===== config.mk =====
export PLATFORM = asap7
export DESIGN_NAME = mem_bus_arbiter_flat
export DESIGN_NICKNAME = d
export VERILOG_FILES = /design/src/rtl/mem_bus_pkg.sv /design/src/rtl/mem_bus_arbiter_if.sv /design/src/rtl/mem_bus_arbiter_rr_arb2.sv /design/src/rtl/mem_bus_arbiter.sv /design/src/flat_wrapper.sv
export SDC_FILE = /design/constraint.sdc
export NUM_CORES = 1
export LEC_CHECK = 0
export ABC_AREA = 0
export BUFFER_PORTS_ARGS = -buffer_cell BUFx2_ASAP7_75t_R
export CORE_AREA = 2 2 20.2 15.9
export CORNER = BC
export CTS_BUF_LIST = BUFx8_ASAP7_75t_R BUFx16f_ASAP7_75t_R
export CTS_CLUSTER_DIAMETER = 15
export DETAILED_ROUTE_END_ITERATION = 12
export DIE_AREA = 0 0 22.2 17.9
export PLACE_DENSITY = 0.58
export SLEW_MARGIN = 5
export SYNTH_ARGS = -nofsm -noshare
export SYNTH_HDL_FRONTEND = slang
export SYNTH_HIERARCHICAL = 1
export SYNTH_MINIMUM_KEEP_SIZE = 0
export SYNTH_SLANG_ARGS = --single-unit

===== constraint.sdc =====
# times in ps, capacitances in fF
create_clock -name clk -period 430 [get_ports clk]
set_input_delay 86 -clock clk [delete_from_list [all_inputs] [get_ports clk]]
set_output_delay 86 -clock clk [all_outputs]
set_load 0.5 [all_outputs]

===== src/rtl/mem_bus_pkg.sv =====
// Shared types and defaults for the memory/I-O bus arbiter.
// Owner encoding doubles as the round-robin "last grant" marker.
package mem_bus_pkg;
    localparam int         ADDR_W_DEF    = 16;
    localparam int         DATA_W_DEF    = 16;
    localparam logic [1:0] IO_PREFIX_DEF = 2'b11;

    typedef enum logic [1:0] {
        ST_IDLE   = 2'd0,
        ST_ACCESS = 2'd1,
        ST_DONE   = 2'd2
    } state_e;

    typedef enum logic {
        OWN_CPU = 1'b0,
        OWN_VID = 1'b1
    } owner_e;
endpackage


===== src/rtl/mem_bus_arbiter_if.sv =====
// Requester, memory and I/O signals of the arbiter grouped as one bundle.
// slave = arbiter view, master = requesters plus memory/I-O devices.
interface mem_bus_arbiter_if
    import mem_bus_pkg::*;
#(
    parameter int ADDR_W = ADDR_W_DEF,
    parameter int DATA_W = DATA_W_DEF
) ();
    logic              cpu_req;
    logic              cpu_we;
    logic [ADDR_W-1:0] cpu_adr;
    logic [DATA_W-1:0] cpu_wdata;
    logic              cpu_ack;
    logic [DATA_W-1:0] cpu_rdata;
    logic              vid_req;
    logic [ADDR_W-1:0] vid_adr;
    logic              vid_ack;
    logic [DATA_W-1:0] vid_rdata;
    logic              mem_en;
    logic              mem_we;
    logic [ADDR_W-1:0] mem_adr;
    logic [DATA_W-1:0] mem_wdata;
    logic [DATA_W-1:0] mem_rdata;
    logic              io_sel;
    logic              io_we;
    logic [DATA_W-1:0] io_rdata;

    modport slave (
        input  cpu_req, cpu_we, cpu_adr, cpu_wdata, vid_req, vid_adr, mem_rdata, io_rdata,
        output cpu_ack, cpu_rdata, vid_ack, vid_rdata,
        output mem_en, mem_we, mem_adr, mem_wdata, io_sel, io_we
    );

    modport master (
        output cpu_req, cpu_we, cpu_adr, cpu_wdata, vid_req, vid_adr, mem_rdata, io_rdata,
        input  cpu_ack, cpu_rdata, vid_ack, vid_rdata,
        input  mem_en, mem_we, mem_adr, mem_wdata, io_sel, io_we
    );
endinterface


===== src/rtl/mem_bus_arbiter_rr_arb2.sv =====
// Two-way round-robin grant: on contention the requester not served last wins.
module rr_arb2
    import mem_bus_pkg::*;
(
    input  logic   i_req_cpu,
    input  logic   i_req_vid,
    input  owner_e i_last_grant,
    output logic   o_valid,
    output owner_e o_owner
);
    always_comb begin
        o_valid = i_req_cpu | i_req_vid;
        o_owner = OWN_CPU;
        if (i_req_cpu && i_req_vid) begin
            o_owner = (i_last_grant == OWN_CPU) ? OWN_VID : OWN_CPU;
        end else if (i_req_vid) begin
            o_owner = OWN_VID;
        end
    end
endmodule


===== src/rtl/mem_bus_arbiter.sv =====
// Shares one memory port and the I/O space between the CPU and the video fetcher
// using a fixed IDLE -> ACCESS -> DONE sequence (strobe at +1, ack at +2).
module mem_bus_arbiter
    import mem_bus_pkg::*;
#(
    parameter int         ADDR_W    = ADDR_W_DEF,
    parameter int         DATA_W    = DATA_W_DEF,
    parameter logic [1:0] IO_PREFIX = IO_PREFIX_DEF
) (
    input logic             clk,
    input logic             rst,
    mem_bus_arbiter_if.slave bus
);
    state_e            r_state, w_state_next;
    owner_e            r_owner, w_owner_next, r_last_grant, w_last_next;
    logic              r_we, w_we_next;
    logic [ADDR_W-1:0] r_adr, w_adr_next;
    logic [DATA_W-1:0] r_wdata, w_wdata_next;
    logic              r_use_mem, w_use_mem_next, r_use_io, w_use_io_next;
    logic              r_mem_en, w_mem_en_next, r_mem_we, w_mem_we_next;
    logic              r_io_sel, w_io_sel_next, r_io_we, w_io_we_next;
    logic              r_cpu_ack, w_cpu_ack_next, r_vid_ack, w_vid_ack_next;
    logic [DATA_W-1:0] r_cpu_rdata, r_vid_rdata, w_rd_src;
    logic              w_gnt_valid, w_sel_we, w_sel_io;
    owner_e            w_gnt_owner;
    logic [ADDR_W-1:0] w_sel_adr;

    rr_arb2 u_rr_arb2 (
        .i_req_cpu    (bus.cpu_req),
        .i_req_vid    (bus.vid_req),
        .i_last_grant (r_last_grant),
        .o_valid      (w_gnt_valid),
        .o_owner      (w_gnt_owner)
    );

    always_ff @(posedge clk or negedge rst) begin
        if (!rst) r_state <= ST_IDLE;
        else      r_state <= w_state_next;
    end

    always_comb begin
        w_state_next   = r_state;
        w_owner_next   = r_owner;
        w_we_next      = r_we;
        w_adr_next     = r_adr;
        w_wdata_next   = r_wdata;
        w_use_mem_next = r_use_mem;
        w_use_io_next  = r_use_io;
        w_last_next    = r_last_grant;
        w_mem_en_next  = 1'b0;
        w_mem_we_next  = 1'b0;
        w_io_sel_next  = 1'b0;
        w_io_we_next   = 1'b0;
        w_cpu_ack_next = 1'b0;
        w_vid_ack_next = 1'b0;
        w_sel_adr      = (w_gnt_owner == OWN_CPU) ? bus.cpu_adr : bus.vid_adr;
        w_sel_we       = (w_gnt_owner == OWN_CPU) && bus.cpu_we;
        w_sel_io       = (w_sel_adr[ADDR_W-1 -: 2] == IO_PREFIX);
        case (r_state)
            ST_IDLE: begin
                if (w_gnt_valid) begin
                    w_state_next   = ST_ACCESS;
                    w_owner_next   = w_gnt_owner;
                    w_we_next      = w_sel_we;
                    w_adr_next     = w_sel_adr;
                    w_wdata_next   = (w_gnt_owner == OWN_CPU) ? bus.cpu_wdata : '0;
                    // Video hitting I/O space gets neither strobe, only a zero-data ack.
                    w_use_io_next  = w_sel_io && (w_gnt_owner == OWN_CPU);
                    w_use_mem_next = !w_sel_io;
                    w_io_sel_next  = w_use_io_next;
                    w_io_we_next   = w_use_io_next && w_sel_we;
                    w_mem_en_next  = w_use_mem_next;
                    w_mem_we_next  = w_use_mem_next && w_sel_we;
                end
            end
            ST_ACCESS: begin
                w_state_next   = ST_DONE;
                w_cpu_ack_next = (r_owner == OWN_CPU);
                w_vid_ack_next = (r_owner == OWN_VID);
            end
            ST_DONE: begin
                w_state_next = ST_IDLE;
                w_last_next  = r_owner;
            end
            default: w_state_next = ST_IDLE;
        endcase
    end

    // Device read data arrives during DONE, so the ack cycle forwards it live.
    always_comb begin
        w_rd_src = '0;
        if (!r_we && r_use_io)       w_rd_src = bus.io_rdata;
        else if (!r_we && r_use_mem) w_rd_src = bus.mem_rdata;
    end

    always_ff @(posedge clk or negedge rst) begin
        if (!rst) begin
            r_owner      <= OWN_CPU;
            r_last_grant <= OWN_VID;
            r_we         <= 1'b0;
            r_adr        <= '0;
            r_wdata      <= '0;
            r_use_mem    <= 1'b0;
            r_use_io     <= 1'b0;
            r_mem_en     <= 1'b0;
            r_mem_we     <= 1'b0;
            r_io_sel     <= 1'b0;
            r_io_we      <= 1'b0;
            r_cpu_ack    <= 1'b0;
            r_vid_ack    <= 1'b0;
            r_cpu_rdata  <= '0;
            r_vid_rdata  <= '0;
        end else begin
            r_owner      <= w_owner_next;
            r_last_grant <= w_last_next;
            r_we         <= w_we_next;
            r_adr        <= w_adr_next;
            r_wdata      <= w_wdata_next;
            r_use_mem    <= w_use_mem_next;
            r_use_io     <= w_use_io_next;
            r_mem_en     <= w_mem_en_next;
            r_mem_we     <= w_mem_we_next;
            r_io_sel     <= w_io_sel_next;
            r_io_we      <= w_io_we_next;
            r_cpu_ack    <= w_cpu_ack_next;
            r_vid_ack    <= w_vid_ack_next;
            if (r_state == ST_DONE && r_owner == OWN_CPU) r_cpu_rdata <= w_rd_src;
            if (r_state == ST_DONE && r_owner == OWN_VID) r_vid_rdata <= w_rd_src;
        end
    end

    assign bus.mem_en    = r_mem_en;
    assign bus.mem_we    = r_mem_we;
    assign bus.mem_adr   = r_adr;
    assign bus.mem_wdata = r_wdata;
    assign bus.io_sel    = r_io_sel;
    assign bus.io_we     = r_io_we;
    assign bus.cpu_ack   = r_cpu_ack;
    assign bus.vid_ack   = r_vid_ack;
    assign bus.cpu_rdata = r_cpu_ack ? w_rd_src : r_cpu_rdata;
    assign bus.vid_rdata = r_vid_ack ? w_rd_src : r_vid_rdata;
endmodule


===== src/flat_wrapper.sv =====
// flat-port wrapper written by rule: the top's interface ports become plain ports
module mem_bus_arbiter_flat import mem_bus_pkg::*;
#(
    parameter int         ADDR_W    = ADDR_W_DEF,
    parameter int         DATA_W    = DATA_W_DEF,
    parameter logic [1:0] IO_PREFIX = IO_PREFIX_DEF
)
  (clk, rst, bus_cpu_req, bus_cpu_we, bus_cpu_adr, bus_cpu_wdata, bus_vid_req, bus_vid_adr, bus_mem_rdata, bus_io_rdata, bus_cpu_ack, bus_cpu_rdata, bus_vid_ack, bus_vid_rdata, bus_mem_en, bus_mem_we, bus_mem_adr, bus_mem_wdata, bus_io_sel, bus_io_we);
  mem_bus_arbiter_if #(.ADDR_W(ADDR_W), .DATA_W(DATA_W)) bus_i ();
  input logic clk;
  input logic rst;
  input wire logic [$bits(bus_i.cpu_req)-1:0] bus_cpu_req;
  input wire logic [$bits(bus_i.cpu_we)-1:0] bus_cpu_we;
  input wire logic [$bits(bus_i.cpu_adr)-1:0] bus_cpu_adr;
  input wire logic [$bits(bus_i.cpu_wdata)-1:0] bus_cpu_wdata;
  input wire logic [$bits(bus_i.vid_req)-1:0] bus_vid_req;
  input wire logic [$bits(bus_i.vid_adr)-1:0] bus_vid_adr;
  input wire logic [$bits(bus_i.mem_rdata)-1:0] bus_mem_rdata;
  input wire logic [$bits(bus_i.io_rdata)-1:0] bus_io_rdata;
  output wire logic [$bits(bus_i.cpu_ack)-1:0] bus_cpu_ack;
  output wire logic [$bits(bus_i.cpu_rdata)-1:0] bus_cpu_rdata;
  output wire logic [$bits(bus_i.vid_ack)-1:0] bus_vid_ack;
  output wire logic [$bits(bus_i.vid_rdata)-1:0] bus_vid_rdata;
  output wire logic [$bits(bus_i.mem_en)-1:0] bus_mem_en;
  output wire logic [$bits(bus_i.mem_we)-1:0] bus_mem_we;
  output wire logic [$bits(bus_i.mem_adr)-1:0] bus_mem_adr;
  output wire logic [$bits(bus_i.mem_wdata)-1:0] bus_mem_wdata;
  output wire logic [$bits(bus_i.io_sel)-1:0] bus_io_sel;
  output wire logic [$bits(bus_i.io_we)-1:0] bus_io_we;
  assign bus_i.cpu_req = bus_cpu_req;
  assign bus_i.cpu_we = bus_cpu_we;
  assign bus_i.cpu_adr = bus_cpu_adr;
  assign bus_i.cpu_wdata = bus_cpu_wdata;
  assign bus_i.vid_req = bus_vid_req;
  assign bus_i.vid_adr = bus_vid_adr;
  assign bus_i.mem_rdata = bus_mem_rdata;
  assign bus_i.io_rdata = bus_io_rdata;
  assign bus_cpu_ack = bus_i.cpu_ack;
  assign bus_cpu_rdata = bus_i.cpu_rdata;
  assign bus_vid_ack = bus_i.vid_ack;
  assign bus_vid_rdata = bus_i.vid_rdata;
  assign bus_mem_en = bus_i.mem_en;
  assign bus_mem_we = bus_i.mem_we;
  assign bus_mem_adr = bus_i.mem_adr;
  assign bus_mem_wdata = bus_i.mem_wdata;
  assign bus_io_sel = bus_i.io_sel;
  assign bus_io_we = bus_i.io_we;
  mem_bus_arbiter #(.ADDR_W(ADDR_W), .DATA_W(DATA_W), .IO_PREFIX(IO_PREFIX)) u_core (.clk(clk), .rst(rst), .bus(bus_i));
endmodule

==> metrics.md, run 1 <==
| Metric | Value |
|---|---|
| Number of routed nets with antenna violations | 0 |
| Detailed router's first-iteration violation count | 112 |
| Net count reported at finish | 761 |
| Via/cell ratio | about 6.6 |
| Die span in x | 22.20 µm |
| Final-layout fill cell count | roughly 1200 |
| Cts hold-fix bufs | 0 |
| Tightest Pin Transition | roughly 180 ps |
| CTS H-Tree Depth | 3 |
| Time the final worst path needs with I/O delays and setup | between 300 and 400 ps |
| Kind of launch point of the worst setup path | flop |
| CTS sink cnt | 77 |
| Count of synthesis-stage warnings from yosys | 34 |
| Drt drc | 0 |
| TritonCTS clock tree | built |
| Worst slew margin relative to its limit | 0.4278 |
| Detailed placement HPWL | ~1400 µm |
| Vias in the first global route | about 4700 |
| Path depth of the worst reg2reg path | 4 |
| Most common library cell in the layout ignoring fill and taps | BUFx2_ASAP7_75t_R |
| Total power per unit cell area | 17760 nW/µm² |
| Detail-routed net length per standard cell | approximately 2.4 µm |
| Area growth from synthesis to layout | 28.47% |
| Crit path to | bus_cpu_rdata[13] |
| Number of placed I/O pins | 155 |
| Layout Cells excl Fill | 780 |
| Maximum vdd ir drop | 2504 µV |
| Global router's overall resource usage | 0.05507 |
| First drt pass iteration count | 4 |
| Total wire length after detailed routing | 1836 µm |
| Gate Count Post-Synth | 459 |
| Switching power of the nets | around 0.54 mW |
| Clock-pin slew on the worst setup and hold paths | 13 ps |
| Unrepaired setup endpoints after global routing | false |
| Chip Height | 17.90 µm |
| Internal portion of total power | around 0.86 mW |
| Count of final setup violators | 0 |
| Library cell used as clock root buffer | BUFx8_ASAP7_75t_R |
| Gates resized, CTS repair | 0 |
| Net Sw Frac | 0.3861 |
| End of the worst register-to-register path | u_core/r_vid_rdata[11] |
| Setup TNS | 0 ps |
| Syn_area_per_cell | 0.1338 µm² |
| Reported leakage power | about 36 nW |
| Crit share post-route | 0.7670 |
| Max Freq | between 3 and 4 GHz |
| CP max FO | 18 |
| Share of power burned in combinational logic | 0.507 |
| Clk Latency, worst-skew pair | 41 ps |
| Share of final-layout standard cells stronger than drive strength 1 | 0.3118 |
| Weighted congestion at the end of routability-driven global placement | 0.5472 |
| Post-Route Utilization | 0.3220 |
| Clock power share | 0.152 |
| # Max-Cap Violations | 0 |
| Part of the Yosys area used for sequential elements | 0.4754 |
| Number of placed cells counting well taps | 765 |
| Commonest cells after routing, fill and taps aside | BUFx2_ASAP7_75t_R (154), INVx1_ASAP7_75t_R (94), DFFASRHQNx1_ASAP7_75t_R (77), TIEHIx1_ASAP7_75t_R (77), AO21x1_ASAP7_75t_R (61) |
| Count of antenna diodes in the layout | 0 |
| Final Hold Vio Count | 0 |
| Number of buffers on the longest clock path | 2 |
| Unique cell type count in the Yosys netlist | 25 |
| Number of pins with negative max-slew slack in the final report | 0 |
| TritonCTS Buffers | 9 |
| Post-layout total power | 1.401 mW |
| Critical path capture point type | output port |
| Worst Hold Class | reg2reg |
| Status | finished, final reports clean |
| Remaining global-route overflow | 0 |
| Overall via count from detail_route | between 5000 and 6000 |
| Required @ worst endpoint | 344 ps |
| Post-CTS setup buffer count | 0 |
| Area of the die | 397.4 µm² |
| Final setup skew | around 1.9 ps |
| Sequential power share | 0.341 |
| Placement row count | 50 |
| Beginning of the worst register-to-register path | u_core/r_use_io |
| Critical path class | reg2out |
| Setup slack of the most critical reg-to-reg path | 196 ps |
| Number of register bits inferred by synthesis | 77 |
| Starting density of the core | 0.2507 |
| Post-Syn Area | 61.40 µm² |
| Arrival time reported for the critical path endpoint | 244 ps |
| Core box area | around 240 µm² |
| Origin of the worst setup path | u_core/r_use_io |
| Global-route wire length before repair | 2712 µm |
| Number of buffers inserted by port buffering | 154 |
| Pin count of the biggest net entering global routing | 48 |
stage by stage:
| stage | hold WS (ps) | setup slack [ps] | cell area (µm²) |
|---|---|---|---|
| 3_5_place_dp | 39.36 | 149.7 | 76.79 |
| 6_report | 39.49 | 100.2 | 78.88 |
| 3_3_place_gp | 39.09 | 150.6 | 76.79 |
| 5_1_grt | 40.24 | 90.70 | 78.88 |
| 4_1_cts | 39.62 | 103.1 | 78.88 |
| 2_1_floorplan | 36.96 | 207.9 | 64.72 |
cells in the mapped netlist:
| cell type | number | area [µm²] |
|---|---|---|
| BUFx3_ASAP7_75t_R | 3 | 0.2624 |
| TIEHIx1_ASAP7_75t_R | 1 | 0.04374 |
| INVx1_ASAP7_75t_R | 93 | 4.068 |
| OAI21x1_ASAP7_75t_R | 1 | 0.1166 |
| OR3x1_ASAP7_75t_R | 2 | 0.1750 |
| OA211x2_ASAP7_75t_R | 16 | 1.866 |
| BUFx2_ASAP7_75t_R | 26 | 1.895 |
| INVx4_ASAP7_75t_R | 1 | 0.08748 |
| NOR2x1_ASAP7_75t_R | 34 | 2.974 |
| NAND2x1_ASAP7_75t_R | 17 | 1.487 |
| OA21x2_ASAP7_75t_R | 1 | 0.1021 |
| AND3x1_ASAP7_75t_R | 39 | 3.412 |
| AND4x1_ASAP7_75t_R | 1 | 0.1021 |
| INVx3_ASAP7_75t_R | 1 | 0.07290 |
| AND2x2_ASAP7_75t_R | 7 | 0.6124 |
| BUFx6f_ASAP7_75t_R | 1 | 0.1458 |
| AO22x1_ASAP7_75t_R | 32 | 4.199 |
| OR2x2_ASAP7_75t_R | 1 | 0.08748 |
| BUFx12f_ASAP7_75t_R | 2 | 0.5249 |
| AO21x1_ASAP7_75t_R | 61 | 5.336 |
| INVx2_ASAP7_75t_R | 3 | 0.1750 |
| AO32x1_ASAP7_75t_R | 16 | 1.866 |
| AO21x2_ASAP7_75t_R | 6 | 0.6124 |
| AOI21x1_ASAP7_75t_R | 17 | 1.983 |
| DFFASRHQNx1_ASAP7_75t_R | 77 | 29.19 |
worst min-delay path by stage:
stage	from	endpoint	slack, ps	cells past startpoint
2_1_floorplan	u_core/r_use_mem	u_core/r_use_mem	37	1
3_3_place_gp	u_core/bus.mem_adr[9]	u_core/bus.mem_adr[9]	39	1
3_5_place_dp	u_core/bus.mem_adr[9]	u_core/bus.mem_adr[9]	39	1
4_1_cts	u_core/bus.mem_adr[9]	u_core/bus.mem_adr[9]	40	1
5_1_grt	u_core/bus.mem_adr[9]	u_core/bus.mem_adr[9]	40	1
6_report	u_core/bus.mem_adr[7]	u_core/bus.mem_adr[7]	39	1
cells by family after synthesis:
logic type | synth area share
compound gates | 0.2619
buf+inv | 0.1178
simple gates | 0.1441
flops | 0.4754
other cells | 0.0007124
power groups by stage:
| stage | Combinational [mW] | Clock [mW] | Sequential (mW) |
|---|---|---|---|
| 2_1_floorplan | 0.537 | 0 | 0.469 |
| 3_3_place_gp | 0.717 | 0 | 0.483 |
| 3_5_place_dp | 0.720 | 0 | 0.483 |
| 4_1_cts | 0.722 | 0.216 | 0.478 |
| 5_1_grt | 0.757 | 0.225 | 0.484 |
| 6_report | 0.710 | 0.212 | 0.478 |
worst max-delay path, stage by stage, from the launching register on:
cell and delay (ps):
DFFASRHQNx1_ASAP7_75t_R 93, INVx3_ASAP7_75t_R 37, AO21x1_ASAP7_75t_R 28, AO22x1_ASAP7_75t_R 20, BUFx2_ASAP7_75t_R 14
state kept, by name, summed over array words and instances (netlist names):
name                  cells
u_core/r_we               1
u_core/r_state            2
u_core/bus.io_sel         1
u_core/r_use_mem          1
u_core/bus.io_we          1
u_core/r_owner            1
u_core/bus.mem_en         1
u_core/bus.mem_wdata     16
u_core/bus.cpu_ack        1
u_core/r_last_grant       1
u_core/bus.vid_ack        1
u_core/bus.mem_we         1
u_core/bus.mem_adr       16
u_core/r_vid_rdata       16
u_core/r_use_io           1
u_core/r_cpu_rdata       16
layout make-up:
class	instances	area, µm²	area share
Sequential cell	77	29.19	0.3701
Clock inverter	5	0.3353	0.004251
Multi-Input combinational cell	251	24.93	0.3161
Clock buffer	10	1.750	0.02218
Tie cell	77	3.368	0.04270
Timing Repair Buffer	162	11.98	0.1519
Inverter	98	4.403	0.05582
Tap cell	100	2.916	0.03697
routing by layer:
metal | track usage | vias to the layer above | wire length, µm
M6 | 0 | 0 | 0
M5 | 0.02505 | 0 | 121
M3 | 0.09431 | 332 | 756
M7 | 0 | - | 0
M1 | - | 1878 | -
M2 | 0.1214 | 2803 | 724
M4 | 0.03262 | 103 | 234
No activity file was read; power rests on OpenSTA's default activity.
==> inputs of run 2 (changes only) <==
PLACE_DENSITY = 0.6   (was 0.58)
clock period = 300 ps   (was 430 ps; I/O delays follow)
==> metrics.md, run 2 (same netlist as run 1, synthesis figures left out) <==
| Metric | Value |
|---|---|
| Status | finished, final reports clean |
| CTS sink cnt | 77 |
| Number of buffers inserted by port buffering | between 150 and 200 |
| Number of placed I/O pins | 155 |
| Number of routed nets with antenna violations | 0 |
| Library cell contributing the largest single delay on the critical path | INVx1_ASAP7_75t_R |
| Unrepaired setup endpoints after global routing | false |
| Critical path, cell by cell | INVx1 > AND3x1 > AO21x1 > AO22x1 > BUFx2 |
| Number of pins with negative max-slew slack in the final report | 0 |
| Longest individual stage delay on the worst path | 48 ps |
| Final Hold Vio Count | 0 |
| End of the worst register-to-register path | u_core/r_cpu_rdata[12] |
| Overall via count from detail_route | just over 5000 |
| Setup slack of the most critical reg-to-reg path | around 100 ps |
| Library cell used as clock root buffer | BUFx8_ASAP7_75t_R |
| Combined buffer and inverter count along the critical path | 2 |
| TritonCTS Buffers | 9 |
| Detailed placement HPWL | 1385 µm |
| Area of the die | 397.4 µm² |
| Max Freq | roughly 3.6 GHz |
| Chip Height | 17.90 µm |
| Arrival time reported for the critical path endpoint | 218 ps |
| Global router's overall resource usage | 0.05598 |
| Setup TNS | 0 ps |
| Core box area | 244.9 µm² |
| Required @ worst endpoint | around 240 ps |
| Die span in x | 22.20 µm |
| Commonest cells after routing, fill and taps aside | BUFx2_ASAP7_75t_R (154), INVx1_ASAP7_75t_R (94), DFFASRHQNx1_ASAP7_75t_R (77), TIEHIx1_ASAP7_75t_R (77), AO21x1_ASAP7_75t_R (61) |
| Post-CTS setup buffer count | 0 |
| Worst slew margin relative to its limit | 0.6312 |
| Crit share post-route | 0.9269 |
| Maximum vdd ir drop | 3501 µV |
| Detail-routed net length per standard cell | 2.387 µm |
| Critical path class | reg2out |
| Final setup skew | 4.124 ps |
| Count of final setup violators | 0 |
| Worst Hold Class | in2async |
| Path depth of the worst reg2reg path | 4 |
| CP max FO | 17 |
| Net count reported at finish | 763 |
| Total power per unit cell area | ~25000 nW/µm² |
| Detailed router's first-iteration violation count | ~130 |
| Via/cell ratio | 6.565 |
| CTS H-Tree Depth | 3 |
| Starting density of the core | 0.2507 |
| TritonCTS clock tree | built |
| Share of final-layout standard cells stronger than drive strength 1 | 0.3138 |
| Clk Latency, worst-skew pair | 44 ps |
| Placement row count | 50 |
| Post-Route Utilization | 0.3230 |
| Time the final worst path needs with I/O delays and setup | 278.1 ps |
| Critical path capture point type | output port |
| Gates resized, CTS repair | 0 |
| Clock-pin slew on the worst setup and hold paths | 13 ps |
| Global-route wire length before repair | 2728 µm |
| Number of buffers on the longest clock path | 2 |
| Cell area after placement | between 70 and 80 µm² |
| Kind of launch point of the worst setup path | flop |
| Cts hold-fix bufs | 0 |
| Total wire length after detailed routing | ~1900 µm |
| Reported leakage power | 35.93 nW |
| Drt drc | 0 |
| Most common library cell in the layout ignoring fill and taps | BUFx2_ASAP7_75t_R |
| Layout Cell Area excl Fill | 79.11 µm² |
| CP top delay family | buffers and inverters |
| Area growth from synthesis to layout | 28.85% |
| # Max-Cap Violations | 0 |
| Count of antenna diodes in the layout | 0 |
| Tightest Pin Transition | 118.0 ps |
| First drt pass iteration count | 2 |
| Beginning of the worst register-to-register path | u_core/r_use_mem |
| Remaining global-route overflow | 0 |
| Pin count of the biggest net entering global routing | 40 |
| Weighted congestion at the end of routability-driven global placement | roughly 0.54 |
| Vias in the first global route | roughly 4600 |
-- run 2: worst register-to-register path, stage by stage (launching register included) --
cell and delay (ps):
DFFASRHQNx1_ASAP7_75t_R 45, INVx1_ASAP7_75t_R 48, AND2x2_ASAP7_75t_R 47, AO32x1_ASAP7_75t_R 29
AO21x1_ASAP7_75t_R 14
-- run 2: routing by layer --
layer | vias to the layer above | wire [µm] | share of wire | GRT usage
M1 | 1882 | - | - | -
M7 | - | 0 | 0 | 0
M5 | 0 | 115 | 0.062 | 0.02283
M3 | 367 | 747 | 0.40 | 0.09252
M2 | 2780 | 744 | 0.40 | 0.1236
M6 | 0 | 0 | 0 | 0
M4 | 105 | 258 | 0.14 | 0.03991
-- run 2: how the worst max path moves through the flow --
stage / cells after the start / from / to / slack [ps]
3_5_place_dp: 5 / u_core/r_use_mem / bus_vid_rdata[15] / 72
6_report: 5 / u_core/r_use_mem / bus_cpu_rdata[12] / 22
4_1_cts: 5 / u_core/r_use_mem / bus_cpu_rdata[12] / 27
2_1_floorplan: 5 / u_core/r_use_mem / bus_vid_rdata[10] / 104
3_3_place_gp: 5 / u_core/r_use_mem / bus_vid_rdata[15] / 73
5_1_grt: 5 / u_core/r_use_mem / bus_cpu_rdata[12] / 15
-- run 2: cell type report --
class,instances,area [µm²]
flip-flops and latches,77,29.19
well taps,100,2.916
multi-input cells,251,24.93
fillers,1213,165.8
inverters,98,4.403
tie cells,77,3.368
clock buffers,10,1.750
clock inverters,5,0.3353
repair buffers,164,12.22
-- run 2: stage by stage --
step	instances	total power [mW]	setup slack (ps)	hold slack, ps
after detailed placement	767	1.727	72.42	38.91
after floorplan	535	1.442	103.9	34.21
after CTS	782	2.033	26.98	28.55
after global routing	782	2.105	15.38	26.47
after global placement	767	1.723	73.07	38.07
final	782	2.010	21.94	27.43
-- run 2: power by group --
group / internal, mW / switching, mW / total (mW)
clock: 0.157 / 0.145 / 0.302
combinational: 0.507 / 0.526 / 1.03
sequential: 0.571 / 0.104 / 0.675
